## src/rtl/hs_rr_arbiter_pkg.sv

```systemverilog
// Shared definitions for the four-phase round-robin arbiter.
//   state_t    : FSM encoding (IDLE / REQ / ACK)
//   N_REQ_DEF  : default number of requesters
//   DATA_W_DEF : default data width per requester
package hs_arb_pkg;

  localparam int unsigned N_REQ_DEF  = 2;
  localparam int unsigned DATA_W_DEF = 8;

  typedef enum logic [1:0] {
    IDLE = 2'd0,
    REQ  = 2'd1,
    ACK  = 2'd2
  } state_t;

endpackage

```

## src/rtl/hs_rr_arbiter_sync2.sv

```systemverilog
// hs_sync2: single-bit two-flop synchroniser, asynchronous active-low reset.
//   clk   : destination clock
//   rst_n : asynchronous active-low reset (both flops clear to 0)
//   d     : asynchronous input bit
//   q     : synchronised output bit, two clk edges behind d
module hs_sync2 (
  input  logic clk,
  input  logic rst_n,
  input  logic d,
  output logic q
);

  logic meta;

  always_ff @(posedge clk or negedge rst_n) begin
    if (!rst_n) begin
      meta <= 1'b0;
      q    <= 1'b0;
    end else begin
      meta <= d;
      q    <= meta;
    end
  end

endmodule

```

## src/rtl/hs_rr_arbiter.sv

```systemverilog
// hs_rr_arbiter: N_REQ four-phase requesters funnelled round-robin into one
// four-phase output channel with bundled data. Moore FSM, registered outputs.
//   clk, rst_n : rising-edge clock, asynchronous active-low reset
//   in_req     : per-requester request           in_data : bundled data, DATA_W per requester
//   in_ack     : per-requester acknowledge (one-hot or zero)
//   out_req    : request to shared stage         out_data: latched winner data
//   out_ack    : acknowledge from shared stage
//   grant      : index of current/last winner    busy    : FSM not in IDLE
// Build option: define HS_SYNC_EN to pass in_req and out_ack through two-flop
// synchronisers (adds two cycles per input transition).
module hs_rr_arbiter
  import hs_arb_pkg::*;
#(
  parameter int unsigned N_REQ  = N_REQ_DEF,
  parameter int unsigned DATA_W = DATA_W_DEF
) (
  input  logic                       clk,
  input  logic                       rst_n,
  input  logic [N_REQ-1:0]           in_req,
  input  logic [N_REQ*DATA_W-1:0]    in_data,
  output logic [N_REQ-1:0]           in_ack,
  output logic                       out_req,
  output logic [DATA_W-1:0]          out_data,
  input  logic                       out_ack,
  output logic [$clog2(N_REQ)-1:0]   grant,
  output logic                       busy
);

  localparam int unsigned GW = $clog2(N_REQ);

  logic [N_REQ-1:0]  req_s;
  logic              ack_s;

  state_t            state_q, state_d;
  logic [GW-1:0]     grant_d, last_q, last_d;
  logic [DATA_W-1:0] data_d;

  logic              found;
  logic [GW-1:0]     pick;
  logic [GW:0]       sum;
  logic [DATA_W-1:0] pick_data;

  logic              out_req_d, busy_d;
  logic [N_REQ-1:0]  in_ack_d;

`ifdef HS_SYNC_EN
  for (genvar g = 0; g < N_REQ; g++) begin : g_sync_req
    hs_sync2 u_sync_req (.clk(clk), .rst_n(rst_n), .d(in_req[g]), .q(req_s[g]));
  end
  hs_sync2 u_sync_ack (.clk(clk), .rst_n(rst_n), .d(out_ack), .q(ack_s));
`else
  assign req_s = in_req;
  assign ack_s = out_ack;
`endif

  // State and registered outputs; outputs are decoded from the next state so
  // they change on the same edge as the state itself.
  always_ff @(posedge clk or negedge rst_n) begin
    if (!rst_n) begin
      state_q  <= IDLE;
      grant    <= '0;
      out_data <= '0;
      last_q   <= GW'(N_REQ - 1);
      out_req  <= 1'b0;
      in_ack   <= '0;
      busy     <= 1'b0;
    end else begin
      state_q  <= state_d;
      grant    <= grant_d;
      out_data <= data_d;
      last_q   <= last_d;
      out_req  <= out_req_d;
      in_ack   <= in_ack_d;
      busy     <= busy_d;
    end
  end

  always_comb begin
    found     = 1'b0;
    pick      = '0;
    sum       = '0;
    pick_data = '0;
    // Scan from last+1 upward, wrapping modulo N_REQ without a divider:
    // last+1+i never exceeds 2*N_REQ-1, so one conditional subtract suffices.
    for (int unsigned i = 0; i < N_REQ; i++) begin
      sum = {1'b0, last_q} + (GW+1)'(i + 1);
      if (sum >= (GW+1)'(N_REQ)) sum = sum - (GW+1)'(N_REQ);
      if (!found && req_s[sum[GW-1:0]]) begin
        found = 1'b1;
        pick  = sum[GW-1:0];
      end
    end
    for (int unsigned j = 0; j < N_REQ; j++) begin
      if (pick == GW'(j)) pick_data = in_data[j*DATA_W +: DATA_W];
    end

    state_d = state_q;
    grant_d = grant;
    data_d  = out_data;
    last_d  = last_q;
    unique case (state_q)
      IDLE: if (found) begin
        state_d = REQ;
        grant_d = pick;
        data_d  = pick_data;
      end
      REQ:  if (ack_s) state_d = ACK;
      ACK:  if (!req_s[grant] && !ack_s) begin
        state_d = IDLE;
        last_d  = grant;
      end
      default: state_d = IDLE;
    endcase
  end

  always_comb begin
    out_req_d = (state_d == REQ);
    busy_d    = (state_d != IDLE);
    in_ack_d  = '0;
    if (state_d == ACK) in_ack_d[grant_d] = 1'b1;
  end

endmodule

```

## config.mk

```make
export PLATFORM = asap7
export DESIGN_NAME = hs_rr_arbiter
export DESIGN_NICKNAME = d
export VERILOG_FILES = /design/src/rtl/hs_rr_arbiter_pkg.sv /design/src/rtl/hs_rr_arbiter_sync2.sv /design/src/rtl/hs_rr_arbiter.sv
export SDC_FILE = /design/constraint.sdc
export NUM_CORES = 1
export LEC_CHECK = 0
export CORE_MARGIN = 1
export CORE_UTILIZATION = 65
export CORNER = TC
export CTS_CLUSTER_SIZE = 28
export DETAILED_ROUTE_END_ITERATION = 16
export DONT_BUFFER_PORTS = 1
export PLACE_DENSITY = 0.91
export SETUP_SLACK_MARGIN = 2.0
export SLEW_MARGIN = 20
export SYNTH_ARGS = -nofsm -noshare
export SYNTH_HDL_FRONTEND = slang
export SYNTH_SLANG_ARGS = --single-unit
```

## constraint.sdc

```tcl
# times in ps, capacitances in fF
create_clock -name clk -period 490 [get_ports clk]
set_input_delay 49 -clock clk [delete_from_list [all_inputs] [get_ports clk]]
set_output_delay 49 -clock clk [all_outputs]
set_load 1 [all_outputs]
```

==> results of run 1 <==
[layout by cell type, fill, tap and decap left out]
cell type / netlist / final
AND2x4: 1 / 1
NOR2x1: 2 / 2
AO32x1: 1 / 1
DFFASRHQNx1: 15 / 15
AOI211x1: 1 / 1
NAND2x1: 11 / 11
TIEHIx1: 1 / 15
INVx2: 1 / 1
OR2x2: 1 / 1
AOI22x1: 8 / 8
OAI21x1: 4 / 4
AND2x2: 2 / 2
OR4x2: 2 / 2
AOI21x1: 9 / 9
INVx1: 17 / 17
AO21x1: 2 / 2
BUFx2: 0 / 5
OA21x2: 1 / 1
[flip-flops by register name, summed over array words and instances, names as in the netlist]
signal / count
state_q: 2
out_data: 8
grant: 1
in_ack: 2
busy: 1
last_q: 1
[power breakdown]
part	total [mW]	internal, mW	switching, mW
clock	0.0194	0.00831	0.0111
sequential	0.0762	0.0612	0.0150
combinational	0.0674	0.0264	0.0410
[worst paths after layout]
check / to / start / slack, ps / cells after the start
max: busy$_DFF_PN0_ / state_q[1]$_DFF_PN0_ / 236 / 4
min: out_data[3]$_DFFE_PN0P_ / rst_n / 6 / 1
max reg2reg: busy$_DFF_PN0_ / state_q[1]$_DFF_PN0_ / 236 / 4
min reg2reg: out_data[0]$_DFFE_PN0P_ / out_data[0]$_DFFE_PN0P_ / 56 / 1
max in group asynchronous: last_q$_DFFE_PN1P_ / rst_n / 443 / 1
min in group clk: out_data[4]$_DFFE_PN0P_ / in_data[4] / 9 / 2
[per-stage QoR]
| step | instance area, sq um | setup slack [ps] | util, % | hold WS [ps] |
|---|---|---|---|---|
| floorplan | 12.8 | 270 | - | 22.3 |
| global placement | 13.0 | 245 | 75.5 | 23.7 |
| detailed placement | 13.0 | 240 | 75.5 | 23.6 |
| CTS | 13.4 | 238 | 77.6 | 6.37 |
| global route | 13.4 | 228 | 77.6 | 6.94 |
| finish | 13.4 | 236 | 77.6 | 6.29 |
[final cells by class]
class                      count  area (sq um)  share of cell area (%)
tap                           30         0.875                    6.52
clock buffer                   4         0.292                    2.17
inverter                      18         0.802                    5.98
sequential                    15          5.69                    42.4
tie                           15         0.656                    4.89
timing repair buffer           1        0.0729                   0.543
multi-input combinational     45          5.03                    37.5
[logic make-up after synthesis]
family	after synthesis
AOI/OAI and AO/OA	26
buffers and inverters	22
DFF	15
other	1
and+or+nand+nor	19
[metal layers]
metal	part of all wire, %	vias up
M7	0	-
M6	0	0
M5	8.2	0
M4	13	23
M3	48	56
M2	30	401
M1	-	281
[timing repair]
item                      CTS  global route
resized for setup           0             0
hold buffers                1             0
hold endpoints to repair   15             0
[critical path, cell delays in order (launching register included)]
cell and delay (ps):
DFFASRHQNx1 85, AND2x4 31, OAI21x1 69, OAI21x1 27, OR2x2 27
==> summary.md, run 1 <==
| Metric | Value |
|---|---|
| Status | completed |
| Post-CTS Setup Bufs | 0 |
| Number of global-route vias before repair | 783 |
| Clock root cell | BUFx2 |
| WL M4 | between 20 and 30 um |
| Tcrit/Tclk final | 51.8% |
| GRT M4 Usage | 2.99% |
| DRC Markers | 0 |
| Global Route Usage Sum | 6.25% |
| Cells after Synth | 83 |
| WL M3 | between 90 and 100 um |
| Remaining Overflow, GRT | 0 |
| Post-synthesis xor/xnor area fraction | 0% |
| Adder-cell share of the synthesized area | 0% |
| Worst-path clk slew | 27 ps |
| Synth async-reset ratio | 100% |
| M3 Usage GRT | 13.0% |
| Clock sink count | 15 |
| M2 usage | 11.5% |
| # setup viols final | 0 |
| Via count | 761 |
| Avg Inst Size Synth | ~0.15 sq um |
| CTS Buf Count | 3 |
| Post-layout net count | 120 |
| Worst-Margin Slew | 204 ps |
| Combinational family with the most area after synthesis | compound AO/OA/AOI/OAI gates |
| TritonCTS clock tree | done |
| Area share of and/or/nand/nor cells after synthesis | about 15% |
| Setup TNS | 0 ps |
| Routed WL | 196 um |
| Row count | 15 |
| Initial core utilization | 70.8% |
| Via-to-Cell Ratio | between 5 and 6 |
| Post-route ant nets | 0 |
| FMAX | 3940 MHz |
| Chip width | between 6 and 7 um |
| Worst VDD drop | between 3000 and 4000 uV |
| Die ar. | 40.2 sq um |
| RSZ-0062 raised after global routing | false |
| Synth cell types | 20 |
| Placed instance count | 123 |
| M2 WL | 59 um |
| Critical Path Source Type | flip-flop |
| Detailed router's first-iteration violation count | 19 |
| Mapped Area | around 12 sq um |
| Wire length per cell | around 1.5 um |
| DR pass1 iterations | 3 |
| Setup Skew | 2.68 ps |
| Tmin final | about 250 ps |
| Number of synthesis warnings | 1 |
| GP Congestion | 0.482 |
| Crit end category | flip-flop |
| Ranking of synthesized cells by area | DFFASRHQNx1 46%, AOI22x1 9.5%, AOI21x1 8.6%, NAND2x1 7.9%, INVx1 6.1% |
| Critical Path AT | between 200 and 300 ps |
| Most used flip-flop cell after synthesis | DFFASRHQNx1 |
| Static leakage | 7.03 nW |
| Pwr/cell area | ~12000 mW/mm^2 |
| Final Hold Violating Endpoints | 0 |
| Clock Latency Late Sink | between 40 and 50 ps |
| Max Cap Viol | 0 |
| Ports | 34 |
| Clock tree buffer depth | 2 |
| Commonest cells in the synthesized netlist | 17 x INVx1, 15 x DFFASRHQNx1, 11 x NAND2x1 |
| CP required | just over 500 ps |
| Class of the worst hold path | in2async |
| Post-synth top area cell | DFFASRHQNx1 |
| Global-route wire length before repair | 329 um |
| Slew HR | 36.3% |
| Input/output buffers | 0 |
| Synthesized flop and latch total | 15 |
| Maximum level of the CTS H-tree | 1 |
| # diodes | 0 |
| Post-DP HPWL | 160 um |
| Compound-Gate Fraction of Synth Area | 26.6% |
| Chip height | 6.34 um |
| Max-slew violations | 0 |
| Area delta synth->final | 9.65% |
| Share of cells above drive strength 1 | 13.3% |
| Layer with the highest usage | M3 |
| Cell Count, Final, Fillers Out | roughly 130 |
| Core Footprint | 17.3 sq um |
| Kind of critical path | reg2reg |
| Pwr Total | 0.163 mW |
| Largest net degree at the start of global routing | 18 |
| Post-synth top area share | between 40 and 50% |
| Most common cell in the netlist | INVx1 |
| Fillers | 83 |
| Register area share after synthesis | around 46% |
| CP Max Fanout | 17 |
No activity file was read; power rests on OpenSTA's default activity.
==> inputs of run 2 (changes only) <==
--- a/config.mk
+++ b/config.mk
@@ -5,13 +5,14 @@
 export SDC_FILE = /design/constraint.sdc
 export NUM_CORES = 1
 export LEC_CHECK = 0
+export ABC_AREA = 1
 export CORE_MARGIN = 1
-export CORE_UTILIZATION = 65
+export CORE_UTILIZATION = 60
 export CORNER = TC
 export CTS_CLUSTER_SIZE = 28
 export DETAILED_ROUTE_END_ITERATION = 16
 export DONT_BUFFER_PORTS = 1
-export PLACE_DENSITY = 0.91
+export PLACE_DENSITY = 0.85
 export SETUP_SLACK_MARGIN = 2.0
 export SLEW_MARGIN = 20
 export SYNTH_ARGS = -nofsm -noshare
==> constraint.sdc (replaced) <==
# times in ps, capacitances in fF
create_clock -name clk -period 251 [get_ports clk]
set_input_delay 25.1 -clock clk [delete_from_list [all_inputs] [get_ports clk]]
set_output_delay 25.1 -clock clk [all_outputs]
set_load 1 [all_outputs]
==> run 2 against run 1 <==
Sequential power increased by 88%; global-route usage increased by 1.8 points; die area increased by 10%; combinational power grew to 3.1 times the previous value; register-to-register slack worse by 230 ps; critical path depth increased by 2; worst setup slack worse by 230 ps; via count increased by 27%; non-clock buffer count up 36; first-iteration DRC count decreased by 58%; total power grew 150%; largest cell class is now multi-input combinational cells; highest routed layer unchanged.
==> summary.md, run 2 <==
| Metric | Value |
|---|---|
| Global Route Usage Sum | under 10% |
| Final Hold Violating Endpoints | 0 |
| Pwr Total | 0.407 mW |
| Mapped Area | 13.0 sq um |
| # setup viols final | 0 |
| Post-DP HPWL | 177 um |
| Ranking of synthesized cells by area | DFFASRHQNx1 44%, OAI21x1 17%, NOR2x1 10%, NAND2x1 6.7%, INVx1 6.1% |
| Via-to-Cell Ratio | approximately 5.4 |
| Maximum level of the CTS H-tree | 1 |
| Post-synth top area cell | DFFASRHQNx1 |
| Chip width | about 6.7 um |
| Critical Path Source Type | flip-flop |
| Setup TNS | 0 ps |
| Share of cells above drive strength 1 | 32.9% |
| Kind of critical path | reg2reg |
| Core Footprint | 19.8 sq um |
| Tmin final | 244 ps |
| Row count | 16 |
| CP required | 278 ps |
| Commonest non-fill, non-tap cell in the layout | BUFx2 |
| Worst Slack Setup Final | 6.53 ps |
| Ports | 34 |
| Max-slew violations | 0 |
| Global-route wire length before repair | 433 um |
| Crit end category | flip-flop |
| Commonest cells in the synthesized netlist | 19 x OAI21x1, 18 x INVx1, 15 x DFFASRHQNx1, 15 x NOR2x1, 10 x NAND2x1 |
| Clock sink count | 15 |
| Worst VDD drop | around 8400 uV |
| GP Congestion | 0.499 |
| Flip-flop count of the largest register after layout | 8 |
| DR pass1 iterations | 2 |
| DRC Markers | 0 |
| Clock Latency Late Sink | 43 ps |
| CP Max Fanout | 8 |
| Design area | 17.1 sq um |
| Routed WL | around 260 um |
| Via count | around 960 |
| Largest net degree at the start of global routing | 15 |
| Class of the worst hold path | in2reg |
| Multi-input gate area | approximately 5.7 sq um |
| Remaining Overflow, GRT | 0 |
| Status | completed |
| Cell Area, Placed | 14.2 sq um |
| Synthesized flop and latch total | 15 |
| Tcrit/Tclk final | roughly 97% |
| Worst-Margin Slew | 85.7 ps |
| Largest registers | out_data (8), in_ack (2), state_q (2) |
| Slew HR | between 70% and 80% |
| Fillers | 94 |
| Clock tree buffer depth | 2 |
| Max Cap Viol | 0 |
| CTS Buf Count | 3 |
| Area delta synth->final | 31.9% |
| Number of global-route vias before repair | 992 |
| Chip height | about 6.7 um |
| Register Area | 5.69 sq um |
| Setup Skew | 3.52 ps |
| Input/output buffers | 0 |
| Most frequent cells in the layout | 38 x BUFx2, 19 x OAI21x1, 18 x INVx1 |
| Post-route ant nets | 0 |
| Wire length per cell | 1.46 um |
| Post-synth top area share | 43.8% |
| Avg Inst Size Synth | around 0.14 sq um |
| Pwr/cell area | 23800 mW/mm^2 |
| Clock root cell | BUFx2 |
| Register area share after synthesis | ~44% |
| TritonCTS clock tree | done |
| Synth cell types | 16 |
| # diodes | 0 |
| Die ar. | 44.3 sq um |
| FMAX | 4090 MHz |
| Most used flip-flop cell after synthesis | DFFASRHQNx1 |
| Static leakage | 10.3 nW |
| Most flops, register | out_data |
| Initial core utilization | 65.5% |
| Worst-path clk slew | 28 ps |
| Post-layout net count | 168 |
| Detailed router's first-iteration violation count | 8 |
| Cells after Synth | 94 |
| RSZ-0062 raised after global routing | false |
| Critical Path AT | 272 ps |
| Number of synthesis warnings | 1 |
| Place WS | about 33 ps |
| Most common cell in the netlist | OAI21x1 |
| Synth async-reset ratio | 100% |
## run 2: changes by cell type after synthesis, sizes merged, moves of 2 or more
cell	delta
AO21	-2
AOI21	-7
NOR2	+15
OAI21	+15
AND3	+2
AND2	-3
OR4	-2
AOI22	-8
INV	+3
## run 2: layout make-up
type | instances | area share (%)
Tie cell | 15 | 3.83
Clock buffer | 4 | 2.47
Sequential cell | 15 | 33.2
Tap cell | 32 | 5.45
Multi-Input combinational cell | 54 | 33.3
Inverter | 21 | 5.87
Timing Repair Buffer | 37 | 15.9
## run 2: what timing repair did
| action | CTS | global route |
|---|---|---|
| hold endpoints to repair | 25 | 4 |
| hold buffers | 31 | 4 |
| resized for setup | 0 | 0 |
| setup buffers | 0 | 0 |
## run 2: worst paths after layout
path | startpoint | end | slack [ps] | cells after the start
max in group asynchronous | rst_n | out_data[6]$_DFFE_PN0P_ | 181 | 5
max | state_q[1]$_DFF_PN0_ | out_data[5]$_DFFE_PN0P_ | 7 | 6
min | out_ack | state_q[0]$_DFF_PN0_ | 2 | 4
min reg2reg | last_q$_DFFE_PN1P_ | last_q$_DFFE_PN1P_ | 74 | 3
min in group asynchronous | rst_n | last_q$_DFFE_PN1P_ | 12 | 4
max reg2reg | state_q[1]$_DFF_PN0_ | out_data[5]$_DFFE_PN0P_ | 7 | 6
## run 2: cell families after synthesis
logic type	share of synthesized area, %
other	0.337
AOI/OAI and AO/OA	20.0
and+or+nand+nor	23.9
DFF	43.8
buffers and inverters	12.0
## run 2: layer usage
metal | part of all wire, % | vias up | routed length [um] | GRT usage, %
M6 | 0 | 0 | 0 | 0
M3 | 48 | 78 | 125 | 16.4
M2 | 29 | 494 | 74 | 15.0
M1 | - | 371 | - | -
M7 | 0 | - | 0 | 0
M4 | 14 | 20 | 36 | 3.69
M5 | 8.5 | 0 | 22 | 4.37
## run 2: worst max-delay path: stages (launching register included)
cell         delay [ps]
DFFASRHQNx1          81
NAND2x2              31
NOR2x2               30
INVx2                33
NAND2x1              19
OAI21x1              12
BUFx2                20
## run 2: through the flow
stage,utilization [%],instances,hold slack [ps]
detailed placement,71.4,139,-0.0151
CTS,84.9,174,0.0106
floorplan,-,108,-1.57
global route,86.4,178,1.16
finish,86.4,178,1.87
global placement,71.4,139,-0.286
## run 2: report_power, final
group	leakage [nW]	internal, mW	switching (mW)
Combinational	7.21	0.0813	0.131
Clock	0.512	0.0289	0.0230
Sequential	2.56	0.120	0.0233
Total	10.3	0.230	0.177
==> inputs of run 3 (changes only) <==
--- a/config.mk
+++ b/config.mk
@@ -5,7 +5,6 @@
 export SDC_FILE = /design/constraint.sdc
 export NUM_CORES = 1
 export LEC_CHECK = 0
-export ABC_AREA = 1
 export CORE_MARGIN = 1
 export CORE_UTILIZATION = 60
 export CORNER = TC
==> run 3 against run 2 <==
Cell count fell by 13%; sequential power barely moved; worst setup slack improved by 18 ps; largest power group unchanged.
==> summary.md, run 3 (synthesis results as in run 1) <==
| Metric | Value |
|---|---|
| CTS Buf Count | 3 |
| Flip-flop count of the largest register after layout | 8 |
| Reg2reg setup slack | 25 ps |
| Area delta synth->final | 25.4% |
| Setup TNS | 0 ps |
| TritonCTS clock tree | done |
| Static leakage | 8.93 nW |
| Status | completed |
| Global Route Usage Sum | slightly below 7% |
| Post-layout net count | roughly 150 |
| Tmin final | 226 ps |
| Reg2reg end | out_data[7]$_DFFE_PN0P_ |
| Post-route ant nets | 0 |
| Clock Latency Late Sink | 43 ps |
| Ports | 34 |
| Share of cells above drive strength 1 | 30.9% |
| Fillers | 101 |
| Remaining Overflow, GRT | 0 |
| Max-slew violations | 0 |
| CP required | 278 ps |
| Worst VDD drop | about 7600 uV |
| Worst Setup SP | state_q[0]$_DFF_PN0_ |
| Slew HR | 70.6% |
| Row count | 16 |
| Commonest non-fill, non-tap cell in the layout | BUFx2 |
| Pwr/cell area | 23000 mW/mm^2 |
| Setup Skew | roughly 3.7 ps |
| DRC Markers | 0 |
| Clock root cell | BUFx2 |
| Chip height | ~6.5 um |
| CP Max Fanout | 8 |
| Tcrit/Tclk final | 90.1% |
| Final Hold Violating Endpoints | 0 |
| Input/output buffers | 0 |
| Via-to-Cell Ratio | 5.71 |
| FMAX | 4420 MHz |
| Global-route wire length before repair | between 300 and 400 um |
| # setup viols final | 0 |
| Final core utilization | 79.2% |
| Crit end category | flip-flop |
| Worst-path clk slew | around 27 ps |
| Kind of critical path | reg2reg |
| Largest registers | out_data (8), in_ack (2), state_q (2) |
| RSZ-0062 raised after global routing | false |
| Worst Hold End | out_data[0]$_DFFE_PN0P_ |
| Clock tree buffer depth | 2 |
| Core Footprint | 19.4 sq um |
| Via count | 885 |
| Layer with the highest usage | M2 |
| Post-DP HPWL | 165 um |
| Number of global-route vias before repair | around 910 |
| Detailed router's first-iteration violation count | 8 |
| Maximum level of the CTS H-tree | 1 |
| Critical Path AT | 253 ps |
| M3 Usage GRT | a little over an eighth |
| GP Congestion | 0.497 |
| M2 usage | a little over an eighth |
| Worst reg2reg path depth | 6 |
| RR Startpoint | state_q[0]$_DFF_PN0_ |
| Initial core utilization | between 60 and 70% |
| Clock sink count | 15 |
| Largest net degree at the start of global routing | 15 |
| Most flops, register | out_data |
| Post-CTS Setup Bufs | 0 |
| Max Cap Viol | 0 |
| # diodes | 0 |
| Die ar. | ~42 sq um |
| Routed WL | 212 um |
| Wire length per cell | 1.37 um |
| Critical Path Source Type | flip-flop |
| Class of the worst hold path | in2reg |
| GRT M4 Usage | 2.80% |
| Most frequent cells in the layout | 27 x BUFx2, 17 x INVx1, 15 x DFFASRHQNx1, 15 x TIEHIx1, 11 x NAND2x1 |
| Worst-Margin Slew | 94.2 ps |
| DR pass1 iterations | 2 |
| WHS Path Cells | 3 |
| Critical hold path startpoint | in_data[0] |
| Chip width | 6.52 um |
==> run 3: repair_timing <==
action | 4_1_cts | 5_1_grt
hold buffers | 22 | 1
resized for setup | 0 | 0
endpoints found under the hold margin | 26 | 1
==> run 3: stage by stage <==
stage / std cells / worst slack [ps] / hold WS (ps) / total power [mW] / cell area, sq um
floorplan: 97 / 30.6 / -1.57 / 0.284 / 12.8
global placement: 128 / 46.3 / 0.0983 / 0.284 / 13.4
detailed placement: 128 / 41.3 / 0.116 / 0.287 / 13.4
CTS: 154 / 25.9 / 1.38 / 0.353 / 15.3
global route: 155 / 19.6 / 1.66 / 0.367 / 15.3
finish: 155 / 24.7 / 2.67 / 0.353 / 15.3
==> run 3: layout make-up <==
type	count	area [sq um]	share of cell area (%)
clock buffer	4	0.292	1.90
tap	32	0.933	6.08
sequential	15	5.69	37.1
timing repair buffer	26	1.94	12.6
multi-input combinational	45	5.03	32.8
inverter	18	0.802	5.23
tie	15	0.656	4.28
==> run 3: report_power, final <==
part,switching [mW],internal (mW),total [mW]
Combinational,0.0924,0.0770,0.169
Sequential,0.0265,0.120,0.146
Clock,0.0217,0.0162,0.0379
Total,0.141,0.213,0.353
==> run 3: worst max-delay path, cell delays in order, from the launching register on <==
cell and delay, ps:
DFFASRHQNx1 79, AND2x4 33, OAI21x1 10, BUFx3 32, AOI21x1 16, AOI22x1 15
BUFx2 21
==> run 3: routing by layer <==
layer	up-vias	routed length, um
M1	331	-
M2	462	66
M3	66	98
M4	26	25
M5	0	22
M6	0	0
M7	-	0
==> run 3: worst max-delay path by stage <==
stage                                         end  depth (start not counted)  slack [ps]
after CTS                 out_data[3]$_DFFE_PN0P_                          6          26
after detailed placement  out_data[6]$_DFFE_PN0P_                          5          41
final                     out_data[7]$_DFFE_PN0P_                          6          25
after global routing      out_data[3]$_DFFE_PN0P_                          6          20
after floorplan           out_data[5]$_DFFE_PN0P_                          6          31
after global placement    out_data[6]$_DFFE_PN0P_                          5          46
